==> config.mk <==
export PLATFORM = ihp-sg13g2
export DESIGN_NAME = sd_card_cmd_responder
export DESIGN_NICKNAME = d
export VERILOG_FILES = /design/src/rtl/sd_card_cmd_responder.sv
export SDC_FILE = /design/constraint.sdc
export NUM_CORES = 1
export LEC_CHECK = 0
export BUFFER_PORTS_ARGS = -buffer_cell sg13g2_buf_1
export CAP_MARGIN = 20
export CELL_PAD_IN_SITES_DETAIL_PLACEMENT = 1
export CELL_PAD_IN_SITES_GLOBAL_PLACEMENT = 1
export CORE_ASPECT_RATIO = 1.4
export CORE_MARGIN = 22
export CORE_UTILIZATION = 51
export DETAILED_ROUTE_END_ITERATION = 10
export GPL_TIMING_DRIVEN = 0
export PLACE_DENSITY_LB_ADDON = 0.1
export SETUP_SLACK_MARGIN = 0.02
export SYNTH_ARGS = -nofsm -noshare
export SYNTH_HDL_FRONTEND = slang
export SYNTH_SLANG_ARGS = --single-unit
export TNS_END_PERCENT = 1
==> constraint.sdc <==
create_clock -name sdClk -period 4.08 [get_ports sdClk]
set_clock_uncertainty 0.1 [all_clocks]
set_input_delay 0.816 -clock sdClk [delete_from_list [all_inputs] [get_ports sdClk]]
set_output_delay 0.816 -clock sdClk [all_outputs]
set_load 0.02 [all_outputs]
==> src/rtl/sd_card_cmd_responder.sv <==
// Card-side SD CMD line endpoint: receives 48-bit host commands,
// checks CRC7/end bit, and returns R1, R2 or R3 after the NCR gap.
//
// Ports:
//   sdClk, sysRstN          clock (rising edge), async active-low reset
//   sdCmdIn                 CMD line sampled from the pad
//   sdCmdOut, sdCmdEn       CMD line drive value and output enable
//   cmdValid                one-cycle pulse per received command frame
//   cmdIndex, cmdArg        index/argument of the last frame (held)
//   cmdCrcOk                CRC7 and end bit good (held)
//   respValid/Type/Data     response from the card model (WAIT_RESP only)
//   busy                    frame in flight or response pending/driving
module sd_card_cmd_responder #(
    parameter int NCR       = 2,
    parameter int RESP_WAIT = 64
) (
    input  logic         sdClk,
    input  logic         sysRstN,
    input  logic         sdCmdIn,
    output logic         sdCmdOut,
    output logic         sdCmdEn,
    output logic         cmdValid,
    output logic [5:0]   cmdIndex,
    output logic [31:0]  cmdArg,
    output logic         cmdCrcOk,
    input  logic         respValid,
    input  logic [1:0]   respType,
    input  logic [119:0] respData,
    output logic         busy
);

    // The wait counter also times the NCR gap, so it must reach
    // whichever of the two limits is larger, plus the overrun value.
    localparam int WAIT_MAX = (RESP_WAIT > NCR) ? RESP_WAIT : NCR;
    localparam int WW       = $clog2(WAIT_MAX + 2);
    localparam logic [WW-1:0] WAIT_LIM = WW'(RESP_WAIT);

    typedef enum logic [2:0] {
        IDLE,
        RX_HDR,
        RX,
        DISCARD,
        WAIT_RESP,
        GAP,
        TX
    } state_t;

    state_t         state;
    logic [7:0]     bitCnt;
    logic [45:0]    rxShift;
    logic [6:0]     crc;
    logic [WW-1:0]  waitCnt;
    logic [126:0]   txShift;
    logic [1:0]     txType;

    logic           rxOk;
    logic           accept;
    logic           gapMet;
    logic [7:0]     payLen;
    logic           txCrcEn;
    logic [126:0]   loadVal;

    function automatic logic [6:0] crcNext(
        input logic [6:0] c,
        input logic       b
    );
        logic fb;
        fb = c[6] ^ b;
        return {c[5:0], 1'b0} ^ (fb ? 7'h09 : 7'h00);
    endfunction

    // rxShift holds frame bits 1..46 when the end bit arrives.
    assign rxOk   = (rxShift[6:0] == crc) && sdCmdIn;
    assign accept = respValid && (waitCnt <= WAIT_LIM);
    assign gapMet = (int'(waitCnt) + 2) >= NCR;

    // Bits after the start bit that carry payload; CRC field follows.
    assign payLen = (txType == 2'b10) ? 8'd128 : 8'd40;
    // R2 CRC skips the 8-bit header, R1 covers the whole header.
    assign txCrcEn = (txType == 2'b01) || (bitCnt >= 8'd8);

    always_comb begin
        loadVal = '0;
        if (respType == 2'b10) begin
            loadVal = {1'b0, 6'h3F, respData};
        end else if (respType == 2'b01) begin
            loadVal = {1'b0, cmdIndex, respData[31:0], 88'd0};
        end else begin
            loadVal = {1'b0, 6'h3F, respData[31:0], 88'd0};
        end
    end

    always_ff @(posedge sdClk or negedge sysRstN) begin
        if (!sysRstN) begin
            state    <= IDLE;
            sdCmdOut <= 1'b1;
            sdCmdEn  <= 1'b0;
            cmdValid <= 1'b0;
            cmdIndex <= '0;
            cmdArg   <= '0;
            cmdCrcOk <= 1'b0;
            busy     <= 1'b0;
            bitCnt   <= '0;
            rxShift  <= '0;
            crc      <= '0;
            waitCnt  <= '0;
            txShift  <= '0;
            txType   <= 2'b00;
        end else begin
            cmdValid <= 1'b0;
            unique case (state)
                IDLE: begin
                    if (!sdCmdIn) begin
                        state  <= RX_HDR;
                        busy   <= 1'b1;
                        crc    <= '0;
                        bitCnt <= '0;
                    end
                end
                RX_HDR: begin
                    bitCnt  <= '0;
                    rxShift <= {rxShift[44:0], sdCmdIn};
                    crc     <= crcNext(crc, sdCmdIn);
                    state   <= sdCmdIn ? RX : DISCARD;
                end
                DISCARD: begin
                    bitCnt <= bitCnt + 8'd1;
                    if (bitCnt == 8'd45) begin
                        state <= IDLE;
                        busy  <= 1'b0;
                    end
                end
                RX: begin
                    bitCnt  <= bitCnt + 8'd1;
                    rxShift <= {rxShift[44:0], sdCmdIn};
                    if (bitCnt < 8'd38) begin
                        crc <= crcNext(crc, sdCmdIn);
                    end
                    if (bitCnt == 8'd45) begin
                        cmdValid <= 1'b1;
                        cmdIndex <= rxShift[44:39];
                        cmdArg   <= rxShift[38:7];
                        cmdCrcOk <= rxOk;
                        waitCnt  <= '0;
                        if (rxOk) begin
                            state <= WAIT_RESP;
                        end else begin
                            state <= IDLE;
                            busy  <= 1'b0;
                        end
                    end
                end
                WAIT_RESP: begin
                    waitCnt <= waitCnt + 1'b1;
                    if (accept) begin
                        txType  <= respType;
                        txShift <= loadVal;
                        if (respType == 2'b00) begin
                            state <= IDLE;
                            busy  <= 1'b0;
                        end else if (gapMet) begin
                            state    <= TX;
                            sdCmdEn  <= 1'b1;
                            sdCmdOut <= 1'b0;
                            bitCnt   <= 8'd1;
                            crc      <= '0;
                        end else begin
                            state <= GAP;
                        end
                    end else if (waitCnt > WAIT_LIM) begin
                        state <= IDLE;
                        busy  <= 1'b0;
                    end
                end
                GAP: begin
                    waitCnt <= waitCnt + 1'b1;
                    if (gapMet) begin
                        state    <= TX;
                        sdCmdEn  <= 1'b1;
                        sdCmdOut <= 1'b0;
                        bitCnt   <= 8'd1;
                        crc      <= '0;
                    end
                end
                TX: begin
                    bitCnt <= bitCnt + 8'd1;
                    if (bitCnt < payLen) begin
                        sdCmdOut <= txShift[126];
                        txShift  <= {txShift[125:0], 1'b0};
                        if (txCrcEn) begin
                            crc <= crcNext(crc, txShift[126]);
                        end
                    end else if (bitCnt < payLen + 8'd7) begin
                        // R3 carries an all-ones CRC field
                        sdCmdOut <= (txType == 2'b11) ? 1'b1 : crc[6];
                        crc      <= {crc[5:0], 1'b0};
                    end else if (bitCnt == payLen + 8'd7) begin
                        sdCmdOut <= 1'b1;
                    end else begin
                        sdCmdOut <= 1'b1;
                        sdCmdEn  <= 1'b0;
                        busy     <= 1'b0;
                        state    <= IDLE;
                    end
                end
                default: begin
                    state <= IDLE;
                end
            endcase
        end
    end

endmodule

# Yosys cells after proc, flatten, opt, wreduce, memory -nomap -nowiden
# Cells that the tools add are included.
# W data, S select, Z words.
[word_totals]
input_bits = 126
reg_bits = 242
out_inout_bits = 43
word_cells = 145
[classes]
n_reduce_logical = 24
n_eq_ne = 30
magnitude_cmp = 7
muxes = 62
bitwise_logic = 4
addsub = 4
[op_table]
columns = ["op", "n"]
rows = [
  ["$mux W127", 3],
  ["$pmux W127 S2", 1],
  ["$mux W126", 1],
  ["$mux W7", 9],
  ["$pmux W7 S6", 1],
  ["$mux W8", 5],
  ["$pmux W8 S5", 1],
  ["$mux W3", 11],
  ["$ne A2 B2 Y1 const B", 12],
  ["$mux W1", 22],
  ["$pmux W3 S7", 1],
  ["$lt A8 B8 Y1", 2],
  ["$pmux W7 S2", 1],
  ["$xor A7 B4 Y7", 2],
  ["$ne A3 B3 Y1 const B", 4],
  ["$reduce_and A10 Y1", 1],
  ["$reduce_bool A5 Y1", 2],
  ["$eq A3 B3 Y1 const B", 3],
  ["$add A7 B2 Y8 const B", 1],
  ["$add A8 B1 Y8 const B", 1],
  ["$add A8 B3 Y8 const B", 1],
  ["$eq A8 B6 Y1 const B", 1],
  ["$eq A8 B8 Y1", 1],
  ["$ge A8 B2 Y1 const B", 1],
  ["other kinds (30)", 43],
]

# Longest topological paths before layout
# Gate-level depths: netlist (run 1).
[logic_depth]
depth_word = 8
depth_mapped = 11
mapped_depth_nobuf = 6

# Worst setup path before layout (run 1)
# Ideal clock, no wire load.
[synth_timing]
path_kind = "input to register"
startpoint = "in respType[1]"
endpoint = "reg txShift[85]"
stages = 7
path_buffers = 3
setup_time_ns = 0.117
t_required_ns = 3.863
t_arrival_ns = 1.543
setup_slack_ns = 2.320
path_cell_list = "nor2b_1 -> buf_2 -> buf_1 -> buf_1 -> nand3_1 -> a21oi_1 -> a21o_1"
[synth_between]
elab_chain_len = 4
[synth_lines]
columns = ["item", "line_no", "text"]
rows = [
  ["from (decl)", "27", "input logic [1:0] respType,"],
  ["$eq A2 B2 Y1", "84", "if (respType == 2'b10) begin"],
  ["$mux W127", "84", ""],
  ["$mux W127", "155", "if (accept) begin"],
  ["$pmux W127 S2", "111", "unique case (state)"],
  ["to (signal assigned)", "157", "txShift <= loadVal;"],
  ["to (signal assigned)", "189", "txShift <= {txShift[125:0], 1'b0};"],
  ["to (decl)", "53", "logic [126:0] txShift;"],
]
# Every way passes these cells. The select of a mux whose other input is x is not followed.
# A chain may end at the register's enable or synchronous reset.

# Worst setup path in the final report (run 1)
[layout_timing]
startpoint = "reg state[1]"
endpoint = "reg txShift[99]"
[layout_between]
elab_chain_len = 3
[layout_lines]
columns = ["item", "line_no", "text"]
rows = [
  ["from (decl)", "48", "state_t state;"],
  ["from (signal assigned)", "124", "state <= sdCmdIn ? RX : DISCARD;"],
  ["$eq A3 B3 Y1", "111", ""],
  ["$ne A2 B2 Y1 (no line) / $reduce_bool A2 Y1 (equally long branches)", "-", ""],
  ["$reduce_and A3 Y1 (no line)", "-", ""],
]
# Several ways; a longest one is shown, not always the timed one.

==> summary.txt, run 1 <==
Hold Crit Depth: 2
P_leak: 1050 nW
core footprint: 42,500 um2
Die Area: 63,700 um2
run status: completed
Tot Pwr: 0.00538 W
cell area power density: 207 nW/um2
vias per std cell: 6.34
slowest CP cell: buf_1
Finished Layout Cells: 1,556
largest family of logic cells by synthesized area: compound AO/OA/AOI/OAI gates
ANT nets after route: 0
post-layout net count: 1,682
Synth Cell Area: 22,100 um2
std cell rows: 64
kind of critical path: flip-flop to flip-flop
initial core utilization: 51.9%
worst-case reg-to-reg path depth: 14
layout cell share with drive strength beyond 1: 6.94%
count of cell types in the netlist: 34
Yosys top cell area share: 53.7%
die width: 220 um
TritonRoute pass-1 iters: 4
period utilisation layout: 60.0%
Num CTS Buffers: 40
flop2flop setup slack: 1.63 ns
global route overflow: 0
I/O Pins: 169
post-cts sizing count: 0
CP Capture Type: flip-flop
Tap Cells: 0
Main synth FF type: dfrbpq_1
highest clock rate: 0.408 GHz
XOR/XNOR share of the synthesized area: 0.658%
Hold WC Path Type: flip-flop to flip-flop
Hold Slack: 0.184 ns
H-tree depth: 3
Detailed Place HPWL: 39,100 um
Overall Global Routing Usage: 10.1%
vias in the first global route: 10,431
first-pass GRT wire length: 74,800 um
Iteration-0 DRC Markers: 502
Root Driver: buf_8
Syn Inst Count: 1,212
Area Overhead vs Synth: 17.7%
total inserted antenna cells: 0
mux contribution to synthesized area: 7.57%
initial antenna violation count: 0
top post-synthesis cells by count: dfrbpq_1 (242), a21oi_1 (169), nand2_1 (151), nand3_1 (107), a21o_1 (95)
RSZ-0062 raised after global routing: no
Setup Buffers After CTS: 0
worst reg2reg startpoint: state[1]
Worst R2R End: txShift[99]
hold path endpoint: txShift[100]
final worst slack: 1.63 ns
max incr delay on CP: 0.33 ns
Post-Synthesis Net Count: 1,338
fin crit period: 2.45 ns
dpl cells: 1,514
top-count cell post-synth: dfrbpq_1
worst-skew pair later-pin latency: 0.29 ns
max-fanout violation count: 0
Syn Area/Cell: 18.2 um2
Pins Over Slew Limit: 0
synth top area cells: dfrbpq_1 (54%), mux2_1 (7.6%), a21oi_1 (7.0%), a21o_1 (5.5%), nand2_1 (5.0%)
Startpoint Class: flip-flop
CTS tree: built
largest net degree at the start of global routing: 9
die height: 290 um
post-synthesis sequential area ratio: 53.7%
hold path startpoint: txShift[100]
Worst Path Buf+Inv: 10
most area-hungry cell type in the Yosys netlist: dfrbpq_1
Critical Path Source: state[1]
complex-gate fraction of the synthesized area: 15.9%
register bit count reported by yosys: 242
Vias: 9,870
maximum clock insertion buffer count: 3
max-cap violation count: 0
Place WS: 1.31 ns
# port buffers: 168
crit path cell chain: buf_8 -> inv_2 -> nor2_2 -> and2_1 -> buf_2 -> a22oi_1 -> buf_4 -> buf_16 -> buf_1 -> buf_16 -> buf_1 -> buf_16 -> buf_1 -> o21ai_1
fin util: 61.1%
fill count: 2,691
Placer Congestion: 0.522
Critical Path Fanout Max: 8
Routed wire per std cell: 31.8 um
Reg clk slew, reported paths: 0.02 ns
# hold bufs at CTS: 0
clk sinks: 242
final wirelength: 49,500 um
Warnings, synthesis: 1
Crit path max-delay family: buffers and inverters
drc violations: 0
Fin. Hold Viols: 0
Worst Path Required: 4.14 ns
Slew @ Worst Pin: 0.406 ns
simple-gate share of the synthesized area: 15.4%
Peak VDD IR: 2600 uV
endpoints failing setup: 0
relative slew slack: 83.8%
Worst EP arrival: 2.51 ns
-- logic make-up (layout without fill, tap and decap cells) --
group,after synthesis,after routing
multiplexers,92,92
AND/OR/NAND/NOR,399,399
buffers and inverters,123,467
XOR/XNOR,10,10
flip-flops,242,242
AO/OA/AOI/OAI,346,346
-- cell usage in the layout, fill, tap and decap left out --
master	synthesis	layout
nand2b_1	5	5
o21ai_1	72	72
nor4_2	1	1
buf_1	46	348
nor2_2	3	3
and2_1	12	12
nand4_1	2	2
nor2b_1	39	39
buf_8	5	14
nor4_1	2	2
a221oi_1	3	3
xor2_1	4	4
nor2b_2	1	1
nor2_1	46	46
buf_4	28	28
a21oi_1	169	169
a22oi_1	7	7
and4_1	6	6
inv_1	16	16
mux2_1	92	92
nor3_1	6	6
nand3_1	107	107
dfrbpq_1	242	242
buf_16	8	41
nand2_1	151	151
or2_1	1	1
a21o_1	95	95
nand3b_1	3	3
buf_2	19	19
inv_2	1	1
or3_1	9	9
and3_1	4	4
or4_1	1	1
xnor2_1	6	6
-- layout make-up --
type                            instances  area (um2)  area share, %
Clock buffer                           42        1710           6.58
Timing Repair Buffer                  302        2190           8.44
Sequential cell                       242       11900           45.7
Multi-Input combinational cell        847        8710           33.6
Buffer                                106        1390           5.37
Inverter                               17        94.3          0.363
-- sequential cells by signal (all words and copies together) (netlist names) --
signal / cells
txShift: 127
rxShift: 45
cmdArg: 32
bitCnt: 8
crc: 7
waitCnt: 7
cmdIndex: 6
state: 3
txType: 2
busy: 1
cmdCrcOk: 1
cmdValid: 1
sdCmdEn: 1
sdCmdOut: 1
-- how the worst max path moves through the flow --
stage / endpoint / cells after the start
finish: txShift[99] / 14
detailed placement: txShift[105] / 10
CTS: txShift[99] / 14
floorplan: txShift[85] / 7
global placement: txShift[13] / 1
global route: txShift[115] / 14
-- stage by stage --
| step | area (um2) | TNS (ns) |
|---|---|---|
| 3_5_place_dp | 24200 | 0 |
| 4_1_cts | 26000 | 0 |
| 5_1_grt | 26000 | 0 |
| 6_report | 26000 | 0 |
| 3_3_place_gp | 23300 | -660.17 |
| 2_1_floorplan | 22100 | 0 |
-- metal layers --
layer   global-route usage [%]  wire (um)  vias up
Metal5                       0          0        -
Metal4                   0.213       1260        0
Metal3                    14.0      19500      130
Metal2                    27.8      28700     4625
Metal1                       -          -     5115
-- worst reg2reg max path, stage by stage, from the launching register on --
cell and delay [ns]:
dfrbpq_1 0.18, buf_8 0.09, inv_2 0.08, nor2_2 0.07
and2_1 0.08, buf_2 0.14, a22oi_1 0.12, buf_4 0.14
buf_16 0.08, buf_1 0.28, buf_16 0.17, buf_1 0.33
buf_16 0.17, buf_1 0.18, o21ai_1 0.12
-- where the power goes --
| group | switching (W) | internal [W] | total (W) |
|---|---|---|---|
| clock | 0.000702 | 0.00133 | 0.00204 |
| sequential | 0 | 0.00320 | 0.00320 |
| combinational | 0.0000925 | 0.0000522 | 0.000145 |
Note: power is estimated with default switching activity, not from simulation.
==> inputs of run 2 (changes only) <==
--- a/config.mk
+++ b/config.mk
@@ -11,7 +11,7 @@
 export CELL_PAD_IN_SITES_GLOBAL_PLACEMENT = 1
 export CORE_ASPECT_RATIO = 1.4
 export CORE_MARGIN = 22
-export CORE_UTILIZATION = 51
+export CORE_UTILIZATION = 47
 export DETAILED_ROUTE_END_ITERATION = 10
 export GPL_TIMING_DRIVEN = 0
 export PLACE_DENSITY_LB_ADDON = 0.1
==> constraint.sdc (replaced) <==
create_clock -name sdClk -period 2.4 [get_ports sdClk]
set_clock_uncertainty 0.1 [all_clocks]
set_input_delay 0.48 -clock sdClk [delete_from_list [all_inputs] [get_ports sdClk]]
set_output_delay 0.48 -clock sdClk [all_outputs]
set_load 0.02 [all_outputs]
==> summary.txt, run 2 (synthesis results as in run 1) <==
final wirelength: 49,400 um (-0.15%)
max reg flops: 127 (unchanged)
Reg clk slew, reported paths: 0.03 ns (about the same)
Metal4 Usage GRT: 0.472% (+0.26 points)
drc violations: 0 (unchanged)
Slew @ Worst Pin: 0.411 ns (+0.00559 ns)
clk sinks: 242 (unchanged)
Hold Slack: 0.183 ns (-0.00147 ns)
run status: completed
Root Driver: buf_8
P_leak: 1300 nW (+24%)
commonest non-fill, non-tap cell in the layout: buf_1
highest clock rate: 0.468 GHz (+15%)
RSZ-0062 raised after global routing: no
cell area power density: 352 nW/um2 (+70%)
initial antenna violation count: 0 (unchanged)
Fin. Hold Viols: 0 (unchanged)
Tap Cells: 0 (unchanged)
core footprint: 46,300 um2 (+9.0%)
Metal3 Use GR: 13.7% (-0.34 points)
Detailed Place HPWL: 39,300 um (+0.62%)
Setup Buffers After CTS: 0 (unchanged)
I/O Pins: 169 (unchanged)
CP Capture Type: flip-flop
post-layout net count: 1,681 (-0.059%)
gr busiest metal: Metal2
Finished Layout Cells: 1,555 (-0.064%)
CTS tree: built
layout cell share with drive strength beyond 1: 7.14% (+0.20 points)
Startpoint Class: flip-flop
period utilisation layout: 89.1% (+29 points)
Worst EP arrival: 2.20 ns (-0.31 ns)
Hold WC Path Type: flip-flop to flip-flop
max-fanout violation count: 0 (unchanged)
Die Area: 68,200 um2 (+7.0%)
Iteration-0 DRC Markers: 416 (-17%)
most frequent cells in the layout: buf_1 (344), dfrbpq_1 (242), a21oi_1 (169), nand2_1 (151), nand3_1 (107)
relative slew slack: 83.6% (-0.22 points)
total inserted antenna cells: 0 (unchanged)
Pins Over Slew Limit: 0 (unchanged)
std cell rows: 67 (+4.7%)
# port buffers: 168 (unchanged)
endpoints failing setup: 0 (unchanged)
Vias: 9,838 (-0.32%)
largest net degree at the start of global routing: 9 (unchanged)
TritonRoute pass-1 iters: 5 (+1)
dpl cells: 1,513 (-0.066%)
vias in the first global route: 10,694 (+2.5%)
Num CTS Buffers: 40 (unchanged)
Routed wire per std cell: 31.8 um (about the same)
die height: 300 um (+3.5%)
Overall Global Routing Usage: 9.63% (-0.50 points)
global route overflow: 0 (unchanged)
Peak VDD IR: 7310 uV (+180%)
initial core utilization: 47.6% (-4.3 points)
ANT nets after route: 0 (unchanged)
Worst Path Required: 2.47 ns (-1.67 ns)
Reg with most FFs: txShift
first-pass GRT wire length: 75,800 um (+1.3%)
die width: 227 um (+3.3%)
worst-skew pair later-pin latency: 0.30 ns (about the same)
Final TNS setup: 0 ns (unchanged)
max-cap violation count: 0 (unchanged)
Critical Path Fanout Max: 8 (unchanged)
fin crit period: 2.14 ns (-0.312 ns)
H-tree depth: 3 (unchanged)
Area Overhead vs Synth: 17.7% (about the same)
largest registers: txShift (127), rxShift (45), cmdArg (32)
Metal2 GRT Util: 25.8% (-2.0 points)
fin util: 56.0% (-5.0 points)
Tot Pwr: 0.00914 W (+70%)
vias per std cell: 6.33 (-0.26%)
Placer Congestion: 0.509 (-2.5%)
kind of critical path: flip-flop to flip-flop
maximum clock insertion buffer count: 3 (unchanged)
-- run 2: cell types whose count changed in the layout (fill, tap and decap cells not counted) --
cell,delta
buf_1,-4
buf_2,+3
-- run 2: area by class of cell --
class / count / area, um2
clock buffer: 42 / 1710
fill: 2947 / 20400
inverter: 17 / 94.3
multi-input combinational: 847 / 8710
sequential: 242 / 11900
timing repair buffer: 301 / 2190
buffer: 106 / 1390
-- run 2: layer usage --
| metal | routed length [um] | vias up |
|---|---|---|
| Metal5 | 11 | - |
| Metal2 | 28000 | 4612 |
| Metal1 | - | 5093 |
| Metal3 | 19800 | 129 |
| Metal4 | 1540 | 4 |
-- run 2: per-stage QoR --
step                      area, um2  setup WS (ns)
after detailed placement      24200        -0.0912
after CTS                     26000         0.0649
final                         26000          0.262
after floorplan               22100          0.976
after global placement        23300          -4.32
after global routing          26000         0.0876
-- run 2: critical path, cell delays in order (launching register included) --
cell	delay [ns]
dfrbpq_1	0.17
buf_4	0.11
inv_1	0.08
a21o_1	0.16
and2_1	0.13
a22oi_1	0.09
buf_4	0.13
buf_16	0.08
buf_2	0.18
buf_16	0.13
buf_2	0.21
buf_16	0.13
buf_1	0.19
o21ai_1	0.11
-- run 2: path summary, 6_finish.rpt --
path	start	cells after the start	slack, ns	end
worst max-delay path	bitCnt[6]	13	0.26	txShift[107]
worst min-delay path	txShift[96]	2	0.18	txShift[96]
worst max register to register	bitCnt[6]	13	0.26	txShift[107]
worst min register to register	txShift[96]	2	0.18	txShift[96]
max in group asynchronous	sysRstN	6	0.74	cmdArg[17]
min in group asynchronous	sysRstN	3	0.72	txShift[71]
-- run 2: repair_timing --
action | in CTS | in global routing
endpoints found under the setup margin | 32 | 49
pin swaps | 0 | 0
resized for setup | 1 | 2
hold buffers | 0 | 0
-- run 2: report_power, final --
group          internal, W  total (W)  switching [W]
Clock              0.00227    0.00346        0.00119
Combinational    0.0000886   0.000247       0.000158
Sequential         0.00543    0.00543              0
